<file path="config.mk">
export PLATFORM = asap7
export DESIGN_NAME = apb_master_bridge
export DESIGN_NICKNAME = d
export VERILOG_FILES = /design/src/rtl/apb_master_bridge.sv
export SDC_FILE = /design/constraint.sdc
export NUM_CORES = 1
export LEC_CHECK = 0
export ABC_CLOCK_PERIOD_IN_PS = 240
export BUFFER_PORTS_ARGS = -buffer_cell BUFx2_ASAP7_75t_R
export CAP_MARGIN = 10
export CORE_ASPECT_RATIO = 1.75
export CORE_MARGIN = 1
export CORE_UTILIZATION = 44
export CORNER = TC
export DETAILED_ROUTE_END_ITERATION = 10
export GPL_ROUTABILITY_DRIVEN = 0
export HOLD_SLACK_MARGIN = 15.0
export PLACE_DENSITY_LB_ADDON = 0.15
export REMOVE_ABC_BUFFERS = 1
export SYNTH_ARGS = -nofsm -noshare
export SYNTH_HDL_FRONTEND = slang
export SYNTH_SLANG_ARGS = --single-unit
export TNS_END_PERCENT = 10
</file>
<file path="constraint.sdc">
# times in ps, capacitances in fF
create_clock -name PCLK -period 240 [get_ports PCLK]
set_input_delay 0 -clock PCLK [delete_from_list [all_inputs] [get_ports PCLK]]
set_output_delay 0 -clock PCLK [all_outputs]
set_load 10 [all_outputs]
</file>
<file path="src/rtl/apb_master_bridge.sv">
// Single-initiator APB3 master: valid/ready request -> SETUP/ACCESS on one of 4 slaves.
// Latency 3 cycles + wait states (timeout-bounded); req_ready only in IDLE, no response backpressure.
module apb_master_bridge #(
    parameter int TIMEOUT_CYCLES = 16,
    parameter int SLV_SEL_LSB    = 12,
    parameter int DEC_HI_LSB     = 14
) (
    input  logic        PCLK,
    input  logic        PRESET,
    input  logic        req_valid,
    output logic        req_ready,
    input  logic        req_write,
    input  logic [31:0] req_addr,
    input  logic [31:0] req_wdata,
    output logic        rsp_valid,
    output logic [31:0] rsp_rdata,
    output logic        rsp_err,
    output logic [31:0] PADDR,
    output logic        PWRITE,
    output logic [31:0] PWDATA,
    output logic        PENABLE,
    output logic [3:0]  PSEL,
    input  logic [31:0] PRDATA0,
    input  logic [31:0] PRDATA1,
    input  logic [31:0] PRDATA2,
    input  logic [31:0] PRDATA3,
    input  logic        PREADY0,
    input  logic        PREADY1,
    input  logic        PREADY2,
    input  logic        PREADY3
);

    typedef enum logic [1:0] {
        S_IDLE,
        S_SETUP,
        S_ACCESS
    } state_t;

    state_t      r_state;
    logic [7:0]  r_tmo_cnt;
    logic [1:0]  r_slv_idx;
    logic [31:0] r_paddr;
    logic        r_pwrite;
    logic [31:0] r_pwdata;
    logic        r_penable;
    logic [3:0]  r_psel;
    logic        r_rsp_valid;
    logic [31:0] r_rsp_rdata;
    logic        r_rsp_err;

    logic        w_accept;
    logic        w_dec_err;
    logic [1:0]  w_slv;
    logic        w_pready;
    logic [31:0] w_prdata;

    assign req_ready = (r_state == S_IDLE) && !PRESET;
    assign w_accept  = req_valid && req_ready;
    assign w_dec_err = |req_addr[31:DEC_HI_LSB];
    assign w_slv     = req_addr[SLV_SEL_LSB+1:SLV_SEL_LSB];

    // Only the slave latched at acceptance is listened to.
    always_comb begin
        w_pready = 1'b0;
        w_prdata = 32'h0;
        case (r_slv_idx)
            2'd0: begin w_pready = PREADY0; w_prdata = PRDATA0; end
            2'd1: begin w_pready = PREADY1; w_prdata = PRDATA1; end
            2'd2: begin w_pready = PREADY2; w_prdata = PRDATA2; end
            2'd3: begin w_pready = PREADY3; w_prdata = PRDATA3; end
        endcase
    end

    always_ff @(posedge PCLK) begin
        if (PRESET) begin
            r_state     <= S_IDLE;
            r_tmo_cnt   <= 8'd0;
            r_slv_idx   <= 2'd0;
            r_paddr     <= 32'h0;
            r_pwrite    <= 1'b0;
            r_pwdata    <= 32'h0;
            r_penable   <= 1'b0;
            r_psel      <= 4'b0000;
            r_rsp_valid <= 1'b0;
            r_rsp_rdata <= 32'h0;
            r_rsp_err   <= 1'b0;
        end else begin
            r_rsp_valid <= 1'b0;
            case (r_state)
                S_IDLE: begin
                    if (w_accept) begin
                        if (w_dec_err) begin
                            // Answered straight from IDLE; the APB side never moves.
                            r_rsp_valid <= 1'b1;
                            r_rsp_err   <= 1'b1;
                            r_rsp_rdata <= 32'h0;
                        end else begin
                            r_paddr   <= req_addr;
                            r_pwrite  <= req_write;
                            r_pwdata  <= req_wdata;
                            r_psel    <= 4'b0001 << w_slv;
                            r_slv_idx <= w_slv;
                            r_state   <= S_SETUP;
                        end
                    end
                end
                S_SETUP: begin
                    r_penable <= 1'b1;
                    r_state   <= S_ACCESS;
                end
                S_ACCESS: begin
                    if (w_pready) begin
                        r_psel      <= 4'b0000;
                        r_penable   <= 1'b0;
                        r_rsp_valid <= 1'b1;
                        r_rsp_err   <= 1'b0;
                        r_rsp_rdata <= r_pwrite ? 32'h0 : w_prdata;
                        r_tmo_cnt   <= 8'd0;
                        r_state     <= S_IDLE;
                    end else if (r_tmo_cnt == 8'(TIMEOUT_CYCLES - 1)) begin
                        r_psel      <= 4'b0000;
                        r_penable   <= 1'b0;
                        r_rsp_valid <= 1'b1;
                        r_rsp_err   <= 1'b1;
                        r_rsp_rdata <= 32'h0;
                        r_tmo_cnt   <= 8'd0;
                        r_state     <= S_IDLE;
                    end else begin
                        r_tmo_cnt <= r_tmo_cnt + 8'd1;
                    end
                end
                default: r_state <= S_IDLE;
            endcase
        end
    end

    assign PADDR     = r_paddr;
    assign PWRITE    = r_pwrite;
    assign PWDATA    = r_pwdata;
    assign PENABLE   = r_penable;
    assign PSEL      = r_psel;
    assign rsp_valid = r_rsp_valid;
    assign rsp_rdata = r_rsp_rdata;
    assign rsp_err   = r_rsp_err;

endmodule

</file>
**Yosys cells after proc, flatten, opt, wreduce, memory -nomap -nowiden**

Index checks and enable logic that the tools add are counted.

- Word-level logic and storage cells: 70
- Output and inout port bits: 105
- Bits in read-only memories: 0
- Memories: 0
- Bits in latches: 0
- Memory bits (writable): 0
- Bits in registers: 116

- Multiply operators: 0
- Equality and inequality tests: 10
- Order comparisons: 0
- Bitwise operators: 1
- Mux-type cells: 33
- Div/mod/pow operators: 0
- Shift operators: 1
- $add $sub $neg: 1
- Reductions and logical operators: 13

Operators by type and width:

| kind | number |
|---|---|
| $mux W32 | 5 |
| $pmux W32 S4 | 1 |
| $pmux W32 S2 | 1 |
| $reduce_or A18 Y1 | 1 |
| $mux W4 | 4 |
| $mux W8 | 2 |
| $mux W1 | 10 |
| $add A8 B1 Y8 const B | 1 |
| $eq A8 B4 Y1 const B | 1 |
| $mux W2 | 4 |
| $pmux W4 S2 | 1 |
| $reduce_and A4 Y1 | 2 |
| $eq A2 B2 Y1 const B | 3 |
| $ne A2 B2 Y1 const B | 3 |
| $pmux W1 S2 | 3 |
| $pmux W2 S3 | 1 |
| $reduce_and A3 Y1 | 2 |
| $eq A2 B1 Y1 const B | 2 |
| $logic_not A2 Y1 | 2 |
| $pmux W1 S4 | 1 |
| $reduce_bool A2 Y1 | 2 |
| $shl A1 B2 Y4 const A | 1 |
| $ne A3 B3 Y1 const B | 1 |
| $logic_and A1 B1 Y1 | 2 |
| 3 further kinds | 3 |

**Longest topological paths before layout**

Gate-level depths: netlist (run 1).

- Depth in word-level cells: 5
- Depth in mapped cells: 7

**Least setup slack after synthesis (run 1)**

No wires, ideal clock.

- Path kind: reg2reg
- Start: register, netlist name PADDR[13]
- End: register r_rsp_rdata[0] (netlist: rsp_rdata[0])
- Period minus slack after synthesis: 265.8 ps
- Data required time: 219.4 ps
- Arrival time: 245.2 ps
- Buffers on the path: 1
- Setup time: 20.6 ps
- Stages on the path, launching flop included: 7
- Setup slack: -25.8 ps
- Path through: DFFHQNx1 > INVx3 > OA211x2 > NOR2x1 > AND4x1 > BUFx2 > AO32x1

RTL lines:

| element | line | source |
|---|---|---|
| end signal, assigned | 117 | `r_rsp_rdata <= r_pwrite ? 32'h0 : w_prdata;` |
| end, declared | 48 | `logic [31:0] r_rsp_rdata;` |

**Worst setup path in the final report (run 1)**

- Start: register r_slv_idx[0]
- End: register r_rsp_rdata[3] (netlist: rsp_rdata[3])

- Longest elaborated chain between the ends: 5
- Elaborated cells on any way between the ends: 11

RTL lines:

| element | line | source |
|---|---|---|
| start, declared | 41 | `logic [1:0] r_slv_idx;` |
| start signal, assigned | 102 | `r_slv_idx <= w_slv;` |
| $eq A2 B2 Y1, or another cell as far along | 66 | `case (r_slv_idx)` |
| $pmux W32 S4 | 66 |  |
| $mux W32 | 117 |  |
| $mux W32 | 112 | `if (w_pready) begin` |
| $pmux W32 S2 | 89 | `case (r_state)` |

Parallel ways exist; a longest one is shown, timed or not.
A chain may end at the register's enable or synchronous reset.

==> results of run 1 <==
per-layer routing:
metal | GRT usage | vias up | share of wire
M5 | 0.05492 | 0 | 0.071
M3 | 0.2595 | 853 | 0.51
M1 | - | 3767 | -
M7 | 0 | - | 0
M6 | 0 | 0 | 0
M2 | 0.2114 | 4834 | 0.29
M4 | 0.06327 | 212 | 0.13
state kept, by name (all words and copies together) (netlist names):
signal,flops
PADDR,31
PENABLE,1
PSEL,4
PWDATA,32
PWRITE,1
r_slv_idx,1
r_state,2
r_tmo_cnt,8
rsp_err,1
rsp_rdata,32
rsp_valid,1
worst max-delay path: cells and delay by family, from the launching register on:
kind	cells	cell delay, ps
buffers and inverters	2	60
AO/OA/AOI/OAI	3	77
AND/OR/NAND/NOR	2	50
flip-flops	1	68
synthesized netlist by cell type, types with 2 or more instances:
cell type    n  area, µm²
OR2x2       46      4.024
INVx1      114      4.986
OA21x2       5     0.5103
XOR2x2       3     0.4811
OA211x2     51      5.949
AO21x1     100      8.748
NAND2x1      5     0.4374
BUFx6f       4     0.5832
AO33x2       2     0.2916
OAI21x1      2     0.2333
BUFx3        5     0.4374
DFFHQNx1   114      33.24
NOR2x1       5     0.4374
AND4x1       2     0.2041
AND3x1      23      2.012
NOR3x1       2     0.3208
AND2x2     102      8.923
OR3x1        4     0.3499
BUFx2       39      2.843
AND5x1       2     0.2333
AO32x1      32      3.732
OR4x1        6     0.6124
how the worst max path moves through the flow:
stage	start	end	slack (ps)	depth (start not counted)
2_1_floorplan	r_slv_idx[0]	rsp_rdata[30]	-348	5
3_3_place_gp	r_slv_idx[0]	rsp_rdata[16]	-18	7
3_5_place_dp	r_slv_idx[0]	rsp_rdata[22]	-20	7
4_1_cts	r_slv_idx[0]	rsp_rdata[8]	-25	7
5_1_grt	r_slv_idx[0]	rsp_rdata[0]	-36	7
6_report	r_slv_idx[0]	rsp_rdata[3]	-32	7
kinds of logic after synthesis:
logic type / Yosys count / share of synthesized area
xor gates and xnor gates: 4 / 0.007919
buffers and inverters: 165 / 0.1127
and+or+nand+nor: 200 / 0.2230
AOI/OAI and AO/OA: 195 / 0.2460
DFF: 114 / 0.4104
stage by stage:
stage | area [µm²] | cells | setup WS, ps
6_report | 146.7 | 1580 | -32.18
4_1_cts | 131.4 | 1376 | -24.86
5_1_grt | 146.7 | 1580 | -35.69
3_5_place_dp | 107.7 | 1109 | -19.56
2_1_floorplan | 77.03 | 629 | -348.1
3_3_place_gp | 107.7 | 1109 | -17.75
cells in the final DEF (no fill, tap or decap), types with 3 or more instances in the layout:
cell / synthesis / layout
AO32x1: 32 / 32
NAND2x1: 5 / 5
XOR2x2: 3 / 3
NOR2x1: 5 / 5
AND2x2: 102 / 102
BUFx12f: 0 / 5
BUFx6f: 4 / 9
DFFHQNx1: 114 / 113
BUFx10: 0 / 22
BUFx2: 39 / 735
INVx5: 0 / 3
AND3x1: 23 / 23
OR2x2: 46 / 46
INVx3: 1 / 6
AO21x1: 100 / 100
OR3x1: 4 / 4
OR4x1: 6 / 6
BUFx4f: 1 / 3
OA21x2: 5 / 5
INVx1: 114 / 113
BUFx3: 5 / 34
OA211x2: 51 / 51
layout make-up:
cell class              instances  area (µm²)
well taps                     132       3.849
fillers                       734       35.12
clock buffers                  24       5.088
multi-input cells             399       38.75
inverters                     116       5.205
repair buffers                787       59.91
flip-flops and latches        114       33.26
clock inverters                 8      0.6853
power breakdown:
part / total (mW) / leakage (nW) / internal, mW / switching [mW]
clock: 0.715 / 8.45 / 0.456 / 0.258
sequential: 0.566 / 25.0 / 0.566 / 0.000381
combinational: 0.247 / 122 / 0.167 / 0.0800
what timing repair did:
action | in CTS | in global routing
pin swaps | 6 | 21
setup buffers | 3 | 2
endpoints found under the setup margin | 42 | 80
gates cloned | 1 | 0
gates resized for setup | 20 | 7
hold endpoints to repair | 112 | 77
hold buffers | 231 | 202
==> impl_metrics.json, run 1 <==
{
  "syn_area_um2": 81.01,
  "setup_tns_ps": -859.8,
  "syn_inst": 678,
  "avgRoutedWirePerCell_um": 1.907,
  "seq_area_frac_synth": 0.4104,
  "antenna_cells": 0,
  "area_growth_pct": 81.16,
  "r2r_start": "r_slv_idx[0]",
  "max_freq_mhz": 3674,
  "relSlewSlack": 0.4265,
  "cp-end-kind": "flop",
  "yosys_warnings": 1,
  "postRouteAntennaNets": 0,
  "fin_crit_ps": 272.2,
  "viasPerCell": 6.118,
  "cts_sinks": 114,
  "finalHoldViolations": 0,
  "first_iter_violations": 156,
  "min_to": "PWDATA[19]",
  "total_power_mw": 1.528,
  "die_height_um": 19.95,
  "grt_max_degree": 108,
  "maxCapViolCount": 0,
  "fin_crit_sh": 1.134,
  "syn_area_per_cell_um2": 0.1195,
  "die_area_um2": 244.5,
  "startpoint_type": "flop",
  "cp_slowest_cell": "DFFHQNx2",
  "numCtsBuffers": 17,
  "start_util": 0.4454,
  "h-tree-depth": 4,
  "dr.pass1.iters": 4,
  "die_w_um": 12.26,
  "num-nets-final": 1635,
  "hp-start": "req_wdata[19]",
  "vdd_drop_max_mv": 8.351,
  "m3_wirelength_um": 1546,
  "rows": 66,
  "hold_ws_ps": 18.28,
  "reg2reg_slack_ps": -32,
  "ys_seq_elements": 114,
  "wirelength_um": 3013,
  "ys_types": 32,
  "worst-path-max-fanout": 34,
  "dp_hpwl_um": 1617,
  "wl_m2_um": 873,
  "track_usage": 0.1208,
  "synthArstFlopShare": 0,
  "path_clk_slew_ps": 15,
  "setup_violations": 42,
  "via_count": 9666,
  "violations": "negative setup slack",
  "coreArea_um2": 181.9,
  "hold_path.class": "in2reg",
  "first_global_vias": 8265,
  "run_status": "finished, violations left",
  "fin_worst_skew_ps": 4.996,
  "p_leak_nw": 155.4,
  "grt-ovfl-total": 0,
  "worst_pin_slew_ps": 183.5,
  "ioPinCount": 305,
  "drcViolationCount": 0,
  "setup_slack_ps": -32.18,
  "cp.required_ps": 315,
  "grt_pass1_wl_um": 3813,
  "wl_m4_um": 380,
  "slew_violations": 0,
  "final_core_util": 0.8069,
  "p_per_area_mw_per_mm2": 10410,
  "slowest_delay_ps": 68,
  "ff2ff_path_depth": 7,
  "min_path_cells": 6,
  "critPathKind": "reg2reg",
  "portBuffers": 304,
  "cts_tree": "done",
  "ctsLongestPathBuffers": 2,
  "worstPathArrival_ps": 348,
  "root_buffer": "BUFx4",
  "crit_chain": "BUFx6f > BUFx10 > AND2x2 > AO21x1 > AND2x2 > AO21x1 > AO32x1",
  "synth_top_flop_cell": "DFFHQNx1",
  "layout-drive-gt1-share": 0.7169,
  "clock_latency_ps": 83,
  "rsz0062_at_grt": "yes",
  "reg2reg_to": "rsp_rdata[3]"
}
Note: power is estimated with default switching activity, not from simulation.
==> run 2, diff against run 1 <==
--- a/config.mk
+++ b/config.mk
@@ -6,7 +6,7 @@
 export NUM_CORES = 1
 export LEC_CHECK = 0
 export ABC_CLOCK_PERIOD_IN_PS = 240
-export BUFFER_PORTS_ARGS = -buffer_cell BUFx2_ASAP7_75t_R
+export BUFFER_PORTS_ARGS = -buffer_cell BUFx4_ASAP7_75t_R
 export CAP_MARGIN = 10
 export CORE_ASPECT_RATIO = 1.75
 export CORE_MARGIN = 1
==> impl_metrics.json, run 2 (synthesis results as in run 1) <==
{
  "m3_wirelength_um": 1651,
  "portBuffers": 304,
  "start_util": 0.4454,
  "power.internal_mw": 1.258,
  "cp.depth": 7,
  "reg2reg_slack_ps": -25,
  "min_to": "rsp_rdata[8]",
  "cp_num_buf_inv": 2,
  "area_growth_pct": 89.98,
  "maxCapViolCount": 0,
  "slowest_delay_ps": 62,
  "finalHoldViolations": 0,
  "finalNonFillerCells": 1547,
  "dp_hpwl_um": 1662,
  "cts_sinks": 114,
  "h-tree-depth": 4,
  "hold_path.class": "in2reg",
  "crit_family": "compound AO/OA/AOI/OAI gates",
  "min_path_cells": 6,
  "coreArea_um2": 181.9,
  "rows": 66,
  "fin_worst_skew_ps": 5.777,
  "grt-ovfl-total": 0,
  "die_area_um2": 244.5,
  "nFillCells": 625,
  "cp_slowest_cell": "DFFHQNx2",
  "critPathKind": "reg2reg",
  "ctsLongestPathBuffers": 2,
  "grt_pass1_wl_um": 3888,
  "ioPinCount": 305,
  "postRouteAntennaNets": 0,
  "cp-end-kind": "flop",
  "multiInputGateArea_um2": 38.81,
  "register_area_um2": 33.26,
  "relSlewSlack": 0.6205,
  "power.share.switching": 0.2050,
  "die_w_um": 12.26,
  "drcViolationCount": 0,
  "wirelength_um": 3148,
  "cp.required_ps": 314,
  "vdd_drop_max_mv": 7.184,
  "slew_violations": 0,
  "total_power_mw": 1.582,
  "layout_commonest_cell": "BUFx2",
  "path_clk_slew_ps": 13,
  "worstPathArrival_ps": 339,
  "antenna_cells": 0,
  "pwr-share-comb": 0.174,
  "num-nets-final": 1603,
  "reg2reg_to": "rsp_rdata[0]",
  "crit_chain": "BUFx6f > NAND2x1 > OA211x2 > OA22x2 > OA21x2 > BUFx12f > AO32x1",
  "clock_latency_ps": 83,
  "max_freq_mhz": 3776,
  "grt_max_degree": 108,
  "dp_cells": 1104,
  "avgRoutedWirePerCell_um": 2.035,
  "worst_pin_slew_ps": 121.4,
  "cp-startpoint": "r_slv_idx[0]",
  "violations": "negative setup slack",
  "layout_common_cells": "410 x BUFx2, 303 x BUFx4, 113 x DFFHQNx1, 113 x INVx1, 102 x AND2x2",
  "p_per_area_mw_per_mm2": 10280,
  "first_global_vias": 8243,
  "final_core_util": 0.8462,
  "dr.pass1.iters": 4,
  "worst-path-max-fanout": 25,
  "setup_violations": 79,
  "stdcell_area_um2": 153.9,
  "r2r_start": "r_slv_idx[0]",
  "via_count": 9548,
  "seqPwrFrac": 0.358,
  "fin_crit_ps": 264.8,
  "die_height_um": 19.95,
  "root_buffer": "BUFx4",
  "viasPerCell": 6.172,
  "hp-start": "PRDATA0[8]",
  "clkPwrFrac": 0.468,
  "layout-drive-gt1-share": 0.7110,
  "rsz0062_at_grt": "yes",
  "p_leak_nw": 174.5,
  "cts_tree": "done",
  "switching_power_mw": 0.3244,
  "run_status": "finished, violations left",
  "fin_crit_sh": 1.104,
  "track_usage": 0.1244,
  "first_iter_violations": 180,
  "placed_cell_area_um2": 116.1,
  "setup_tns_ps": -848.1,
  "startpoint_type": "flop",
  "numCtsBuffers": 17,
  "wl_m4_um": 391,
  "wl_m2_um": 900,
  "ff2ff_path_depth": 7,
  "setup_slack_ps": -24.85
}
## run 2: tightest hold or removal path, stage by stage
cell    delay [ps]
BUFx2           15
BUFx4           24
AND2x2          19
AO21x1          19
AO21x1          19
AO32x1          18
## run 2: final cells by class
class	instances	share of cell area
inverter	116	0.03392
timing repair buffer	755	0.4338
clock inverter	3	0.001611
sequential	114	0.2161
clock buffer	28	0.03733
tap	132	0.02501
multi-input combinational	399	0.2522
## run 2: timing repair
item,in CTS,in global routing
resized for setup,20,15
gates cloned,1,0
hold buffers,229,180
hold endpoints to repair,112,77
setup buffers,2,0
pin swaps,22,27
endpoints found under the setup margin,84,104
## run 2: power groups by stage
stage | clock network, mW | logic, mW | registers [mW]
2_1_floorplan | 0 | 0.0536 | 0.583
3_3_place_gp | 0 | 0.151 | 0.583
3_5_place_dp | 0 | 0.152 | 0.583
4_1_cts | 0.744 | 0.214 | 0.567
5_1_grt | 0.762 | 0.283 | 0.566
6_report | 0.741 | 0.275 | 0.567
## run 2: worst max path at each step
stage	slack, ps	to
2_1_floorplan	-348	rsp_rdata[30]
4_1_cts	-21	rsp_rdata[30]
3_5_place_dp	-15	rsp_rdata[30]
5_1_grt	-28	rsp_rdata[26]
6_report	-25	rsp_rdata[0]
3_3_place_gp	-11	rsp_rdata[30]
## run 2: stage by stage
step                setup slack [ps]  hold WS [ps]
floorplan                     -348.1        -1.894
global placement              -10.62         41.82
detailed placement            -14.83         42.42
CTS                           -21.14        -5.721
global route                  -28.14         16.37
finish                        -24.85         18.27
## run 2: metal layers
metal | up-vias | track usage | share of wire
M1 | 3702 | - | -
M2 | 4807 | 0.2216 | 0.29
M3 | 830 | 0.2639 | 0.52
M4 | 209 | 0.06964 | 0.12
M5 | 0 | 0.05207 | 0.065
M6 | 0 | 0 | 0
M7 | - | 0 | 0
==> run 3, diff against run 2 <==
--- a/config.mk
+++ b/config.mk
@@ -17,6 +17,7 @@
 export HOLD_SLACK_MARGIN = 15.0
 export PLACE_DENSITY_LB_ADDON = 0.15
 export REMOVE_ABC_BUFFERS = 1
+export SKIP_CTS_REPAIR_TIMING = 1
 export SYNTH_ARGS = -nofsm -noshare
 export SYNTH_HDL_FRONTEND = slang
 export SYNTH_SLANG_ARGS = --single-unit
==> impl_metrics.json, run 3 (synthesis results as in run 1) <==
{
  "crit_chain": "BUFx6f > NAND2x2 > OA211x2 > OA22x2 > OA21x2 > BUFx12f > AO32x1",
  "setup_slack_ps": -28.94,
  "die_w_um": 12.26,
  "grt-ovfl-total": 0,
  "max_freq_mhz": 3718,
  "finalHoldViolations": 31,
  "critPathKind": "reg2reg",
  "dpl_worst_slack_ps": -14.83,
  "grt_max_degree": 108,
  "hold_path.class": "in2reg",
  "setup_violations": 82,
  "portBuffers": 304,
  "viasPerCell": 6.063,
  "p_per_area_mw_per_mm2": 10850,
  "violations": "negative hold slack, negative setup slack",
  "relSlewSlack": 0.5385,
  "area_growth_pct": 73.15,
  "nFillCells": 832,
  "avgRoutedWirePerCell_um": 1.816,
  "first_global_vias": 7001,
  "slowest_delay_ps": 66,
  "slew_violations": 0,
  "drcViolationCount": 0,
  "ioPinCount": 305,
  "worst_pin_slew_ps": 147.7,
  "rsz0062_at_grt": "yes",
  "dp_cells": 1104,
  "first_iter_violations": 142,
  "ctsLongestPathBuffers": 2,
  "die_height_um": 19.95,
  "fin_crit_sh": 1.121,
  "maxCapViolCount": 0,
  "h-tree-depth": 4,
  "root_buffer": "BUFx4",
  "antenna_cells": 0,
  "start_util": 0.4454,
  "rows": 66,
  "layout_common_cells": "303 x BUFx4, 230 x BUFx2, 113 x DFFHQNx1, 113 x INVx1, 102 x AND2x2",
  "numCtsBuffers": 17,
  "via_count": 8288,
  "setup_tns_ps": -1033,
  "startpoint_type": "flop",
  "vdd_drop_max_mv": 7.172,
  "cts_tree": "done",
  "dr.pass1.iters": 4,
  "fin_crit_ps": 268.9,
  "layout-drive-gt1-share": 0.6688,
  "coreArea_um2": 181.9,
  "die_area_um2": 244.5,
  "total_power_mw": 1.522,
  "track_usage": 0.1066,
  "stdcell_area_um2": 140.3,
  "worstPathArrival_ps": 343,
  "cp_slowest_cell": "DFFHQNx2",
  "cp.required_ps": 314,
  "final_core_util": 0.7712,
  "path_clk_slew_ps": 15,
  "fin_worst_skew_ps": 5.393,
  "cp-end-kind": "flop",
  "num-nets-final": 1423,
  "grt_pass1_wl_um": 3316,
  "layout_commonest_cell": "BUFx4",
  "placed_cell_area_um2": 116.1,
  "worst-path-max-fanout": 25,
  "postRouteAntennaNets": 0,
  "p_leak_nw": 160.6,
  "finalNonFillerCells": 1367,
  "wirelength_um": 2482,
  "hold_ws_ps": -3.309,
  "run_status": "finished, violations left",
  "cts_sinks": 114,
  "clock_latency_ps": 83,
  "dp_hpwl_um": 1662
}
## run 3: worst max-delay path, delay by kind of cell, from the launching register on
kind                   cells  cell delay, ps
buffers and inverters      2              45
DFF                        1              66
and+or+nand+nor            1               7
AOI/OAI and AO/OA          4             132
## run 3: final timing paths
check | startpoint | endpoint | slack [ps] | cells after the start
setup / recovery | r_slv_idx[0] | rsp_rdata[8] | -29 | 7
hold / removal | PRDATA3[21] | rsp_rdata[21] | -3 | 5
setup reg to reg | r_slv_idx[0] | rsp_rdata[8] | -29 | 7
hold reg to reg | rsp_err | rsp_err | 59 | 1
## run 3: routing by layer
layer	vias to the layer above	routed length, µm	global-route usage
M7	-	0	0
M6	2	0	0
M5	2	186	0.05223
M4	170	325	0.06850
M3	624	1227	0.2104
M2	4148	741	0.1938
M1	3342	-	-
## run 3: power by group
| group | internal, mW | switching (mW) | leakage [nW] |
|---|---|---|---|
| logic | 0.157 | 0.0596 | 127 |
| registers | 0.567 | 0.000290 | 25.0 |
| clock network | 0.497 | 0.241 | 8.82 |
| total | 1.22 | 0.301 | 161 |
## run 3: cell type report
class                      count  area, µm²  area share
clock buffer                  28      5.745     0.04096
clock inverter                 3     0.2479    0.001767
inverter                     116      5.220     0.03721
multi-input combinational    399      38.71      0.2760
sequential                   114      33.26      0.2371
tap                          132      3.849     0.02744
timing repair buffer         575      53.23      0.3795
